[src/rtl/deskew_pkg.sv]
// ---------------------------------------------------------------------------
// deskew_pkg
// Shared definitions for the deskew frame sequencing logic.
//   DIM_W, ACC_W  : default widths of the image dimension and accumulator
//   SAMPLE_CNT_W  : width of a full-frame sample count, (dim+1)^2
//   scan_state_e  : xp_scan_ctrl state encoding
// ---------------------------------------------------------------------------
package deskew_pkg;

  localparam int DIM_W        = 9;
  localparam int ACC_W        = 24;
  localparam int SAMPLE_CNT_W = 2 * DIM_W;

  typedef enum logic [2:0] {
    ST_IDLE  = 3'd0,
    ST_CLEAR = 3'd1,
    ST_RUN   = 3'd2,
    ST_DONE  = 3'd3,
    ST_FLUSH = 3'd4
  } scan_state_e;

endpackage

[src/rtl/scan_sample_chk.sv]
// ---------------------------------------------------------------------------
// scan_sample_chk
// Independent accept counter for one frame. When the sequencer enters DONE
// the number of accepted samples is compared with (img_dim+1)^2 and a sticky
// error flag is raised on mismatch. The flag clears on the next start-accept.
// Ports:
//   clk, rst_n  : clock, asynchronous active-low reset
//   start_acc   : start accepted in IDLE (clears err)
//   clr         : sequencer is in CLEAR (clears the counter)
//   accept      : one sample accepted this cycle
//   done_entry  : this cycle's accept is the last one, DONE follows
//   img_dim     : shadowed frame dimension
//   err         : sticky sample-count mismatch flag
// ---------------------------------------------------------------------------
module scan_sample_chk #(
  parameter int DIM_W = deskew_pkg::DIM_W,
  parameter int CNT_W = deskew_pkg::SAMPLE_CNT_W
) (
  input  logic             clk,
  input  logic             rst_n,
  input  logic             start_acc,
  input  logic             clr,
  input  logic             accept,
  input  logic             done_entry,
  input  logic [DIM_W-1:0] img_dim,
  output logic             err
);

  localparam logic [CNT_W-1:0] CNT_ONE = {{(CNT_W-1){1'b0}}, 1'b1};

  // Square truncated to the counter width, so both wrap identically.
  function automatic logic [CNT_W-1:0] square_cnt(input logic [CNT_W-1:0] v);
    return v * v;
  endfunction

  logic [CNT_W-1:0] cnt_r;
  logic [CNT_W-1:0] cnt_inc_s;
  logic [CNT_W-1:0] target_s;
  logic             err_r;

  // Expected sample count and the count including the current accept.
  always_comb begin
    cnt_inc_s = cnt_r + CNT_ONE;
    target_s  = square_cnt(CNT_W'(img_dim) + CNT_ONE);
  end

  // Accept counter, cleared while the generator is being cleared.
  always_ff @(posedge clk or negedge rst_n) begin
    if (!rst_n) begin
      cnt_r <= {CNT_W{1'b0}};
    end else if (clr) begin
      cnt_r <= {CNT_W{1'b0}};
    end else if (accept) begin
      cnt_r <= cnt_inc_s;
    end else begin
      cnt_r <= cnt_r;
    end
  end

  // Sticky mismatch flag; the final accept is already included via cnt_inc_s.
  always_ff @(posedge clk or negedge rst_n) begin
    if (!rst_n) begin
      err_r <= 1'b0;
    end else if (start_acc) begin
      err_r <= 1'b0;
    end else if (done_entry && (cnt_inc_s != target_s)) begin
      err_r <= 1'b1;
    end else begin
      err_r <= err_r;
    end
  end

  assign err = err_r;

endmodule

[src/rtl/xp_scan_ctrl.sv]
// ---------------------------------------------------------------------------
// xp_scan_ctrl
// Frame sequencer for one xp_gen coordinate/skew-accumulator generator.
// A start in IDLE latches cfg_* into shadow registers, clears the generator
// for one cycle, then steps it once per accepted beat (out_valid & out_ready)
// until the sample at (img_dim, img_dim) is accepted, then pulses done.
// abort sends any active state to FLUSH, which clears the generator again.
//
// Optional build macro XP_SCAN_CTRL_CHK_EN adds scan_sample_chk, which
// flags a wrong sample count at frame end on err; otherwise err is 0.
//
// Ports:
//   clk, rst_n            : clock, asynchronous active-low reset
//   start, abort          : frame start request / frame termination
//   cfg_img_dim/incr/offset : per-frame configuration (sampled at start)
//   x_cnt_xp, y_cnt_xp    : generator coordinate counters
//   out_ready             : downstream accepts the current sample
//   gen_en, gen_sclr      : generator step enable / synchronous clear
//   gen_img_dim/incr/offset : shadowed configuration to the generator
//   out_valid             : generator output is a valid sample
//   busy, done, err       : frame active / completion pulse / count error
// ---------------------------------------------------------------------------
module xp_scan_ctrl #(
  parameter int DIM_W = deskew_pkg::DIM_W,
  parameter int ACC_W = deskew_pkg::ACC_W
) (
  input  logic             clk,
  input  logic             rst_n,
  input  logic             start,
  input  logic             abort,
  input  logic [DIM_W-1:0] cfg_img_dim,
  input  logic [ACC_W-1:0] cfg_incr,
  input  logic [ACC_W-1:0] cfg_offset,
  input  logic [DIM_W-1:0] x_cnt_xp,
  input  logic [DIM_W-1:0] y_cnt_xp,
  input  logic             out_ready,
  output logic             gen_en,
  output logic             gen_sclr,
  output logic [DIM_W-1:0] gen_img_dim,
  output logic [ACC_W-1:0] gen_incr,
  output logic [ACC_W-1:0] gen_offset,
  output logic             out_valid,
  output logic             busy,
  output logic             done,
  output logic             err
);

  import deskew_pkg::*;

  scan_state_e      state_r;
  scan_state_e      state_nxt_s;
  logic [DIM_W-1:0] img_dim_r;
  logic [ACC_W-1:0] incr_r;
  logic [ACC_W-1:0] offset_r;
  logic             gen_sclr_r;
  logic             out_valid_r;
  logic             busy_r;
  logic             done_r;
  logic             start_acc_s;
  logic             accept_s;
  logic             last_s;

  // out_valid_r is high exactly in RUN; abort suppresses the step that cycle.
  assign accept_s    = out_valid_r & out_ready & ~abort;
  assign last_s      = (x_cnt_xp == img_dim_r) && (y_cnt_xp == img_dim_r);
  assign start_acc_s = (state_r == ST_IDLE) & start & ~abort;

  // Next-state decode; abort wins over every other transition.
  always_comb begin
    state_nxt_s = state_r;
    case (state_r)
      ST_IDLE: begin
        if (start_acc_s) begin
          state_nxt_s = ST_CLEAR;
        end else begin
          state_nxt_s = ST_IDLE;
        end
      end
      ST_CLEAR: begin
        if (abort) begin
          state_nxt_s = ST_FLUSH;
        end else begin
          state_nxt_s = ST_RUN;
        end
      end
      ST_RUN: begin
        if (abort) begin
          state_nxt_s = ST_FLUSH;
        end else if (accept_s && last_s) begin
          state_nxt_s = ST_DONE;
        end else begin
          state_nxt_s = ST_RUN;
        end
      end
      ST_DONE: begin
        if (abort) begin
          state_nxt_s = ST_FLUSH;
        end else begin
          state_nxt_s = ST_IDLE;
        end
      end
      ST_FLUSH: begin
        state_nxt_s = ST_IDLE;
      end
      default: begin
        state_nxt_s = ST_IDLE;
      end
    endcase
  end

  // State, registered state-decoded outputs and configuration shadows.
  always_ff @(posedge clk or negedge rst_n) begin
    if (!rst_n) begin
      state_r     <= ST_IDLE;
      gen_sclr_r  <= 1'b0;
      out_valid_r <= 1'b0;
      busy_r      <= 1'b0;
      done_r      <= 1'b0;
      img_dim_r   <= {DIM_W{1'b0}};
      incr_r      <= {ACC_W{1'b0}};
      offset_r    <= {ACC_W{1'b0}};
    end else begin
      state_r     <= state_nxt_s;
      gen_sclr_r  <= (state_nxt_s == ST_CLEAR) || (state_nxt_s == ST_FLUSH);
      out_valid_r <= (state_nxt_s == ST_RUN);
      busy_r      <= (state_nxt_s != ST_IDLE);
      done_r      <= (state_nxt_s == ST_DONE);
      if (start_acc_s) begin
        img_dim_r <= cfg_img_dim;
        incr_r    <= cfg_incr;
        offset_r  <= cfg_offset;
      end else begin
        img_dim_r <= img_dim_r;
        incr_r    <= incr_r;
        offset_r  <= offset_r;
      end
    end
  end

  assign gen_en      = accept_s;
  assign gen_sclr    = gen_sclr_r;
  assign gen_img_dim = img_dim_r;
  assign gen_incr    = incr_r;
  assign gen_offset  = offset_r;
  assign out_valid   = out_valid_r;
  assign busy        = busy_r;
  assign done        = done_r;

`ifdef XP_SCAN_CTRL_CHK_EN
  logic clr_s;
  logic done_entry_s;

  assign clr_s        = (state_r == ST_CLEAR);
  assign done_entry_s = (state_r == ST_RUN) & accept_s & last_s;

  scan_sample_chk #(
    .DIM_W (DIM_W),
    .CNT_W (2 * DIM_W)
  ) u_sample_chk (
    .clk        (clk),
    .rst_n      (rst_n),
    .start_acc  (start_acc_s),
    .clr        (clr_s),
    .accept     (accept_s),
    .done_entry (done_entry_s),
    .img_dim    (img_dim_r),
    .err        (err)
  );
`else
  assign err = 1'b0;
`endif

endmodule

[config.mk]
export PLATFORM = ihp-sg13g2
export DESIGN_NAME = xp_scan_ctrl
export DESIGN_NICKNAME = d
export VERILOG_FILES = /design/src/rtl/deskew_pkg.sv /design/src/rtl/scan_sample_chk.sv /design/src/rtl/xp_scan_ctrl.sv
export SDC_FILE = /design/constraint.sdc
export NUM_CORES = 1
export LEC_CHECK = 0
export BUFFER_PORTS_ARGS = -buffer_cell sg13g2_buf_4
export CORE_AREA = 25 25 127 130
export DETAILED_ROUTE_END_ITERATION = 8
export DIE_AREA = 0 0 152 155
export GPL_TIMING_DRIVEN = 0
export PLACE_DENSITY = 0.92
export SYNTH_ARGS = -nofsm -noshare
export SYNTH_HDL_FRONTEND = slang
export SYNTH_HIERARCHICAL = 1
export SYNTH_SLANG_ARGS = --single-unit
[constraint.sdc]
create_clock -name clk -period 1.1 [get_ports clk]
set_input_delay 0.055 -clock clk [delete_from_list [all_inputs] [get_ports clk]]
set_output_delay 0.055 -clock clk [all_outputs]
set_load 0.01 [all_outputs]
**Yosys cells after proc, flatten, opt, wreduce, memory -nomap -nowiden**

Cells that the tools add are included.

- Bits in registers: 64
- Latch bits: 0
- Bits in writable memories: 0
- Memory bits (read-only): 0
- Bits of input ports: 80
- Logic and storage cells: 33
- Memories: 0

- $add $sub $neg: 0
- $mul: 0
- Divide/modulo/power cells: 0
- Order comparisons: 0
- Equal/unequal tests: 9
- Shift-type cells: 0
- Muxes and demuxes: 6
- Bitwise logic cells: 5
- Reduce and logical (&&, ||, !) cells: 5

Operator list:

| kind | count |
|---|---|
| $eq A9 B9 Y1 | 2 |
| $eq A3 B2 Y1 const B | 4 |
| $pmux W3 S4 | 1 |
| $mux W3 | 3 |
| $eq A3 B1 Y1 const B | 2 |
| $and A1 B1 Y1 | 4 |
| $eq A3 B3 Y1 const B | 1 |
| $logic_not A3 Y1 | 1 |
| $reduce_bool A3 Y1 | 1 |
| $logic_and A1 B1 Y1 | 2 |
| $mux W1 | 2 |
| $logic_or A1 B1 Y1 | 1 |
| $not A1 Y1 | 1 |

**Depth between registers and ports, before layout**

Gate-level depths: netlist of run 1.

- Word-level depth: 8
- Gate-level depth with buffers: 6

**Worst setup path before layout of run 1**

No wires, ideal clock.

- Path kind: register to register
- Start point: register img_dim_r[2], in the netlist gen_img_dim[2]
- End point: register state_r[0]
- Setup time: 0.129 ns
- Arrival time: 0.745 ns
- Slack: 0.226 ns
- Stages on the path, launching flop included: 5
- Path buffers: 0
- Period minus slack after synthesis: 0.874 ns
- Cell sequence: dfrbpq_1 > or3_1 > a221oi_1 > nand4_1 > o21ai_1

- Cells in the longest elaborated chain, start to end: 6
- Elaborated cells between the ends (all ways): 7
- Those cells by class: eq/ne: 2; mux: 3; reduce/logical: 2

RTL lines:

| item | line | RTL |
|---|---|---|
| start, declared | xp_scan_ctrl.sv:52 | `logic [DIM_W-1:0] img_dim_r;` |
| start signal, assigned | xp_scan_ctrl.sv:119 | `img_dim_r <= {DIM_W{1'b0}};` |
| start signal, assigned | xp_scan_ctrl.sv:129 | `img_dim_r <= cfg_img_dim;` |
| start signal, assigned | xp_scan_ctrl.sv:133 | `img_dim_r <= img_dim_r;` |
| $eq A9 B9 Y1 | xp_scan_ctrl.sv:65 | `assign last_s = (x_cnt_xp == img_dim_r) && (y_cnt_xp == img_dim_r);` |
| $logic_and A1 B1 Y1 * | xp_scan_ctrl.sv:65 |  |
| $logic_and A1 B1 Y1 * | xp_scan_ctrl.sv:89 | `end else if (accept_s && last_s) begin` |
| $mux W1 * | xp_scan_ctrl.sv:89 |  |
| $mux W3 * | xp_scan_ctrl.sv:87 | `if (abort) begin` |
| $pmux W3 S4 * | xp_scan_ctrl.sv:71 | `case (state_r)` |
| named net state_nxt_s[0] | xp_scan_ctrl.sv:51 | `scan_state_e state_nxt_s;` |
| end signal, assigned | xp_scan_ctrl.sv:123 | `state_r <= state_nxt_s;` |
| end, declared | xp_scan_ctrl.sv:50 | `scan_state_e state_r;` |

The timed path passes the listed nets; every way through them passes the cells marked *.
A chain may end at the register's enable or synchronous reset.

**Worst setup path in the final report of run 1**

- Start point: input abort
- End point: register incr_r[22], in the netlist gen_incr[22]

- Cells in the longest elaborated chain, start to end: 2

RTL lines:

| item | line | RTL |
|---|---|---|
| start, declared | xp_scan_ctrl.sv:30 | `input logic abort,` |
| $not A1 Y1 | xp_scan_ctrl.sv:66 | `assign start_acc_s = (state_r == ST_IDLE) & start & ~abort;` |
| $and A1 B1 Y1 | xp_scan_ctrl.sv:66 |  |
| end signal, assigned | xp_scan_ctrl.sv:120 | `incr_r <= {ACC_W{1'b0}};` |
| end signal, assigned | xp_scan_ctrl.sv:130 | `incr_r <= cfg_incr;` |
| end signal, assigned | xp_scan_ctrl.sv:134 | `incr_r <= incr_r;` |
| end, declared | xp_scan_ctrl.sv:53 | `logic [ACC_W-1:0] incr_r;` |

No other way between the ends.

==> results of run 1 <==
## synthesized netlist by cell type (all sizes together)
| library cell | instances | area share |
|---|---|---|
| nand2 | 3 | 0.0045 |
| a221oi | 1 | 0.0030 |
| a21oi | 2 | 0.0038 |
| nor4 | 1 | 0.0045 |
| or3 | 4 | 0.011 |
| xor2 | 7 | 0.021 |
| nand4 | 1 | 0.0023 |
| buf | 8 | 0.026 |
| or2 | 3 | 0.0057 |
| and4 | 1 | 0.0030 |
| nand2b | 2 | 0.0038 |
| dfrbpq | 64 | 0.65 |
| nor2 | 6 | 0.0098 |
| tielo | 1 | 0.0015 |
| and3 | 1 | 0.0026 |
| mux2 | 57 | 0.22 |
| o21ai | 4 | 0.0076 |
| inv | 2 | 0.0023 |
| nand3 | 8 | 0.015 |
| a22oi | 1 | 0.0023 |
## flip-flops by register name, summed over array words and instances (netlist names)
signal	count
out_valid	1
gen_offset	24
gen_sclr	1
state_r	3
gen_incr	24
gen_img_dim	9
done	1
busy	1
## cells by family after synthesis
| group | after synthesis |
|---|---|
| flip-flops | 64 |
| XOR/XNOR | 7 |
| buffers and inverters | 10 |
| AND/OR/NAND/NOR | 30 |
| other | 1 |
| AO/OA/AOI/OAI | 8 |
| multiplexers | 57 |
## critical path, stage by stage
cell,delay [ns]
dlygate4sd3_1,0.37
buf_4,0.11
nor2_2,0.04
nand3_1,0.04
buf_4,0.11
buf_4,0.11
buf_1,0.22
mux2_1,0.22
## cell type report
cell class / instances / area share
buffer: 8 / 0.01520
clock buffer: 17 / 0.04690
inverter: 2 / 0.001303
multi-input combinational: 102 / 0.1815
sequential: 64 / 0.3758
tie: 1 / 0.0008684
timing repair buffer: 217 / 0.3784
## routing by layer
layer | up-vias | global-route usage | wire (um)
Metal1 | 1153 | - | -
Metal2 | 1067 | 0.2429 | 8769
Metal3 | 40 | 0.1129 | 5399
Metal4 | 0 | 0.004653 | 405
Metal5 | - | 0 | 0
## report_power, final
group	switching, mW	internal, mW	total, mW
Combinational	0.651	1.25	1.90
Clock	0.619	1.09	1.71
Sequential	0.292	3.97	4.26
## cells in the final DEF (no fill, tap or decap)
master           n
xor2_1           7
nand4_1          1
nor2_2           2
nand2_1          3
o21ai_1          4
and4_1           1
a22oi_1          1
inv_1            2
nand3_1          8
nor4_2           1
and3_1           1
a21oi_1          2
buf_1           14
buf_4          147
tielo            1
buf_8           20
dfrbpq_2         3
nand2b_1         2
nor2_1           4
or2_1            3
a221oi_1         1
mux2_1          57
buf_2            3
dfrbpq_1        61
or3_1            4
dlygate4sd3_1   58
## repair_timing
item	4_1_cts	5_1_grt
hold buffers	58	0
setup buffers	0	2
endpoints found under the setup margin	21	39
pin swaps	2	1
gates cloned	0	0
endpoints found under the hold margin	61	0
gates resized for setup	8	5
## per-stage QoR
stage / instances / util / instance area (sq um) / TNS, ns
6_report: 411 / 0.8085 / 8357 / 0
5_1_grt: 411 / 0.8085 / 8357 / -0.0006725
4_1_cts: 409 / 0.8055 / 8326 / 0
3_5_place_dp: 334 / 0.6730 / 6956 / -2.467
3_3_place_gp: 318 / 0.6618 / 6840 / 0
2_1_floorplan: 177 / - / 4794 / 0
## worst paths after layout
kind,endpoint,start,slack [ns],depth (start not counted)
max in group asynchronous,gen_img_dim[8],rst_n,0.49,4
worst max register to register,gen_incr[22],state_r[0],0.04,6
min in group asynchronous,gen_incr[7],rst_n,0.21,3
worst min-delay path,done,y_cnt_xp[1],0.02,4
worst min register to register,gen_incr[9],gen_incr[9],0.32,1
worst max-delay path,gen_incr[22],abort,0.04,8
==> summary.md, run 1 <==
| Metric | Value |
|---|---|
| WP data required | 1.31 ns |
| Outcome | finished with violations |
| Share of cells above drive strength 1 | 0.4282 |
| Initial antenna violation count | 0 |
| Critical path class | in -> reg |
| Average vias per placed instance | 5.499 |
| P&R area growth vs syn | 74.34% |
| Avg Cell Area, Syn | 27.08 sq um |
| Max-cap violations | 0 |
| Post-synthesis mux area share | 0.2157 |
| Row cnt | 27 |
| Clock tree buffer depth | 2 |
| HP Class | in -> reg |
| Clk pin slew, worst setup/hold paths | 0.03 ns |
| Synth Cell Area | 4794 sq um |
| Final period util | 0.9671 |
| Core area | 10,340 sq um |
| Top-level port count | 143 |
| TritonRoute pass-1 iters | 4 |
| GRT Residual Overflow | 0 |
| Slew Limit Fails | 0 |
| CP endpoint kind | flop |
| Failing checks | fanout limit |
| Compound-gate portion of the synthesized area | 0.01665 |
| Largest net degree at the start of global routing | 17 |
| DIE WIDTH | 152 um |
| Die Y | 155 um |
| Register area share after synthesis | 0.6541 |
| Worst Max-Slew Pin Slew | 0.2506 ns |
| Seq cells post-synth | 64 |
| Register Area | 3141 sq um |
| Max-slew headroom | 0.9001 |
| Clock net sink count | 64 |
| Multi-input gate area | 1517 sq um |
| Final hold violation count | 0 |
| Total GRT Usage | 0.08580 |
| Worst VDD drop | 14.14 mV |
| Skew final | 0.003571 ns |
| Via Count | 2,260 |
| Post-synthesis simple-gate area fraction | 0.06207 |
| Remaining routing DRC violations | 0 |
| First-pass GRT wire length | 21.07 mm |
| Syn. warnings | 3 |
| HPWL reported at the end of detailed placement | 10.29 mm |
| Final GP Congestion | 0.5782 |
| # fillers | 333 |
| Synth cell types | 23 |
| Worst EP arrival | 1.27 ns |
| Pwr dens | 942.4 nW/um^2 |
| XOR/XNOR share of the synthesized area | 0.02120 |
| Leakage power total | 229.0 nW |
| Pins over their fanout limit | 1 |
| Place WS | -0.3196 ns |
| Worst-skew pair later-pin latency | 0.33 ns |
| Cells after Synth | 177 |
| Vias in the first global route | 2,477 |
| CTS tree | done |
| Largest family of logic cells by synthesized area | multiplexers |
| Min Hold Slack | 0.02085 ns |
| Routed WL | 14.57 mm |
| Fin crit period | 1.064 ns |
| Max Freq | 0.9400 GHz |
| Nets | 493 |
| Mapped Nets | 257 |
| IO buf count | 141 |
| H-tree levels | 4 |
| Nature of the critical path startpoint | input pin |
| PnR Total Power | 7.876 mW |
| Initial Util | 0.4638 |
| WL/cell | 35.46 um |
| Tap Cells | 0 |
| Max FO, Critical Path | 8 |
| Initial DRC count | 86 |
| Num CTS Buffers | 17 |
| Antenna Nets Post-Route | 0 |
| Setup-failing EPs final | 0 |
| CTS root buffer | buf_4 |
| Setup ws final | 0.03620 ns |
| Die area | 23,560 sq um |
| Ant diodes | 0 |
No activity file was read; power rests on OpenSTA's default activity.
==> inputs of run 2 (changes only) <==
--- a/config.mk
+++ b/config.mk
@@ -9,2 +9,3 @@
 export CORE_AREA = 25 25 127 130
+export CTS_BUF_LIST = sg13g2_buf_16
 export DETAILED_ROUTE_END_ITERATION = 8
@@ -12,2 +13,3 @@
 export GPL_TIMING_DRIVEN = 0
+export MAX_ROUTING_LAYER = Metal4
 export PLACE_DENSITY = 0.92
==> constraint.sdc (replaced) <==
create_clock -name clk -period 1.1 [get_ports clk]
set_input_delay 0.11 -clock clk [delete_from_list [all_inputs] [get_ports clk]]
set_output_delay 0.11 -clock clk [all_outputs]
set_load 0.01 [all_outputs]
==> run 2 against run 1 <==
- the run still ends with fanout limit unresolved
- flip-flop and latch count did not move
- cell area decreased by 6.8%
- die area unchanged
- power rose by 14%
- first-iteration DRC count grew 31%
- via count down 15%
- non-clock buffer count shrank 58
- maximum frequency up 3.3%
- critical path type is now reg -> reg
- critical endpoint is now gen_offset[3]
- highest routed layer unchanged
==> summary.md, run 2 (synthesis gave the netlist of run 1 again) <==
| Metric | Value |
|---|---|
| Max-slew headroom | 0.9011 |
| Ant diodes | 0 |
| Max Freq | 0.9707 GHz |
| Pins over their fanout limit | 1 |
| Nets | 435 |
| Via Count | 1,913 |
| Worst VDD drop | 16.41 mV |
| Worst Max-Slew Pin Slew | 0.2480 ns |
| Setup-failing EPs final | 0 |
| Pwr dens | 1154 nW/um^2 |
| Initial antenna violation count | 0 |
| Top delay family on crit path | buffers and inverters |
| Metal2 WL | 6.966 mm |
| WL/cell | 34.74 um |
| TritonRoute pass-1 iters | 4 |
| WP data required | 1.19 ns |
| Metal4 Routed Length | 224 um |
| Commonest non-fill, non-tap cell in the layout | buf_4 |
| HP Class | in -> reg |
| GRT Residual Overflow | 0 |
| Routed WL | 12.26 mm |
| Worst-skew pair later-pin latency | 0.21 ns |
| Tap Cells | 0 |
| Initial DRC count | 113 |
| Row cnt | 27 |
| Final hold violation count | 0 |
| Share of cells above drive strength 1 | 0.4986 |
| Slew Limit Fails | 0 |
| Failing checks | fanout limit |
| Die Y | 155 um |
| Fin crit period | 1.030 ns |
| Top-level port count | 143 |
| CP cell instances | nor2_2, nand3_1, buf_4, buf_4, buf_1, mux2_1 |
| First-pass GRT wire length | 17.70 mm |
| Clock net sink count | 64 |
| Outcome | finished with violations |
| Initial Util | 0.4638 |
| Setup TNS | 0 ns |
| Die area | 23,560 sq um |
| Remaining routing DRC violations | 0 |
| Min Hold Slack | 0.08762 ns |
| Worst path max stage delay | 0.21 ns |
| HPWL reported at the end of detailed placement | 10.29 mm |
| Critical Path Slowest Stage Cell | mux2_1 |
| Fin cells | 353 |
| CTS Hold Bufs | 0 |
| Final GP Congestion | 0.7228 |
| P&R area growth vs syn | 62.49% |
| Worst path bufs/invs | 3 |
| Vias in the first global route | 2,152 |
| Clk pin slew, worst setup/hold paths | 0.02 ns |
| Final period util | 0.9365 |
| DIE WIDTH | 152 um |
| H-tree levels | 4 |
| Clock tree buffer depth | 2 |
| Largest net degree at the start of global routing | 17 |
| Wire length on Metal3 | 5.071 mm |
| IO buf count | 141 |
| Average vias per placed instance | 5.419 |
| RSZ-0062 raised after global routing | false |
| Critical path class | reg -> reg |
| CP endpoint kind | flop |
| Num CTS Buffers | 17 |
| Worst EP arrival | 1.12 ns |
| Core area | 10,340 sq um |
| CTS tree | done |
| Leakage power total | 246.4 nW |
| Most used cell, CP | buf_4 |
| CTS root buffer | buf_16 |
| Antenna Nets Post-Route | 0 |
| Total GRT Usage | 0.1008 |
| Skew final | 0.004095 ns |
| Nature of the critical path startpoint | flop |
| Placed cell count | 334 |
| Max FO, Critical Path | 8 |
| Max-cap violations | 0 |
| Most frequent cells in the layout | buf_4 (146), dfrbpq_1 (61), mux2_1 (57) |
-- run 2: cell count changes in the layout (fill, tap and decap cells not counted) --
| cell | previous run | this run |
|---|---|---|
| dlygate4sd3_1 | 58 | 0 |
| buf_16 | 0 | 17 |
| buf_8 | 20 | 4 |
| buf_4 | 147 | 146 |
-- run 2: cell type report --
cell class	instances	area, sq um
flip-flops and latches	64	3141
fillers	414	2547
repair buffers	159	2215
multi-input cells	102	1517
clock buffers	17	771.1
plain buffers	8	127.0
inverters	2	10.89
tie cells	1	7.258
-- run 2: final timing paths --
path | slack, ns | to | depth (start not counted) | start
setup / recovery | 0.07 | gen_offset[3] | 6 | state_r[0]
hold / removal | 0.09 | state_r[2] | 3 | abort
setup reg to reg | 0.07 | gen_offset[3] | 6 | state_r[0]
hold reg to reg | 0.32 | gen_incr[7] | 1 | gen_incr[7]
max in group asynchronous | 0.32 | gen_offset[16] | 4 | rst_n
min in group asynchronous | 0.39 | state_r[2] | 3 | rst_n
-- run 2: metal layers --
layer,part of all wire,GRT usage,vias to the layer above
Metal1,-,-,1034
Metal2,0.57,0.1914,855
Metal3,0.41,0.1063,24
Metal4,0.018,0.003102,0
Metal5,0,-,-
-- run 2: what timing repair did --
item,4_1_cts,5_1_grt
setup buffers,0,2
setup endpoints to repair,15,39
resized for setup,8,5
cloned,0,0
pin swaps,2,2
-- run 2: worst reg2reg max path: stages, from the launching register on --
cell      delay, ns
dfrbpq_2       0.20
nor2_2         0.05
nand3_1        0.04
buf_4          0.11
buf_4          0.10
buf_1          0.20
mux2_1         0.21
-- run 2: metrics by stage --
step | cell area (sq um) | utilization | setup slack, ns | total power [mW]
finish | 7789 | 0.7536 | 0.06986 | 8.988
global route | 7789 | 0.7536 | 0.002133 | 9.302
CTS | 7758 | 0.7506 | 0.01550 | 9.068
floorplan | 4794 | - | 0.2263 | 4.840
global placement | 6840 | 0.6618 | 0.1500 | 5.928
detailed placement | 6956 | 0.6730 | -0.3196 | 6.006
-- run 2: where the power goes --
part,switching (mW),internal (mW)
registers,0.273,3.98
clock network,0.787,2.22
logic,0.588,1.14
total,1.65,7.34
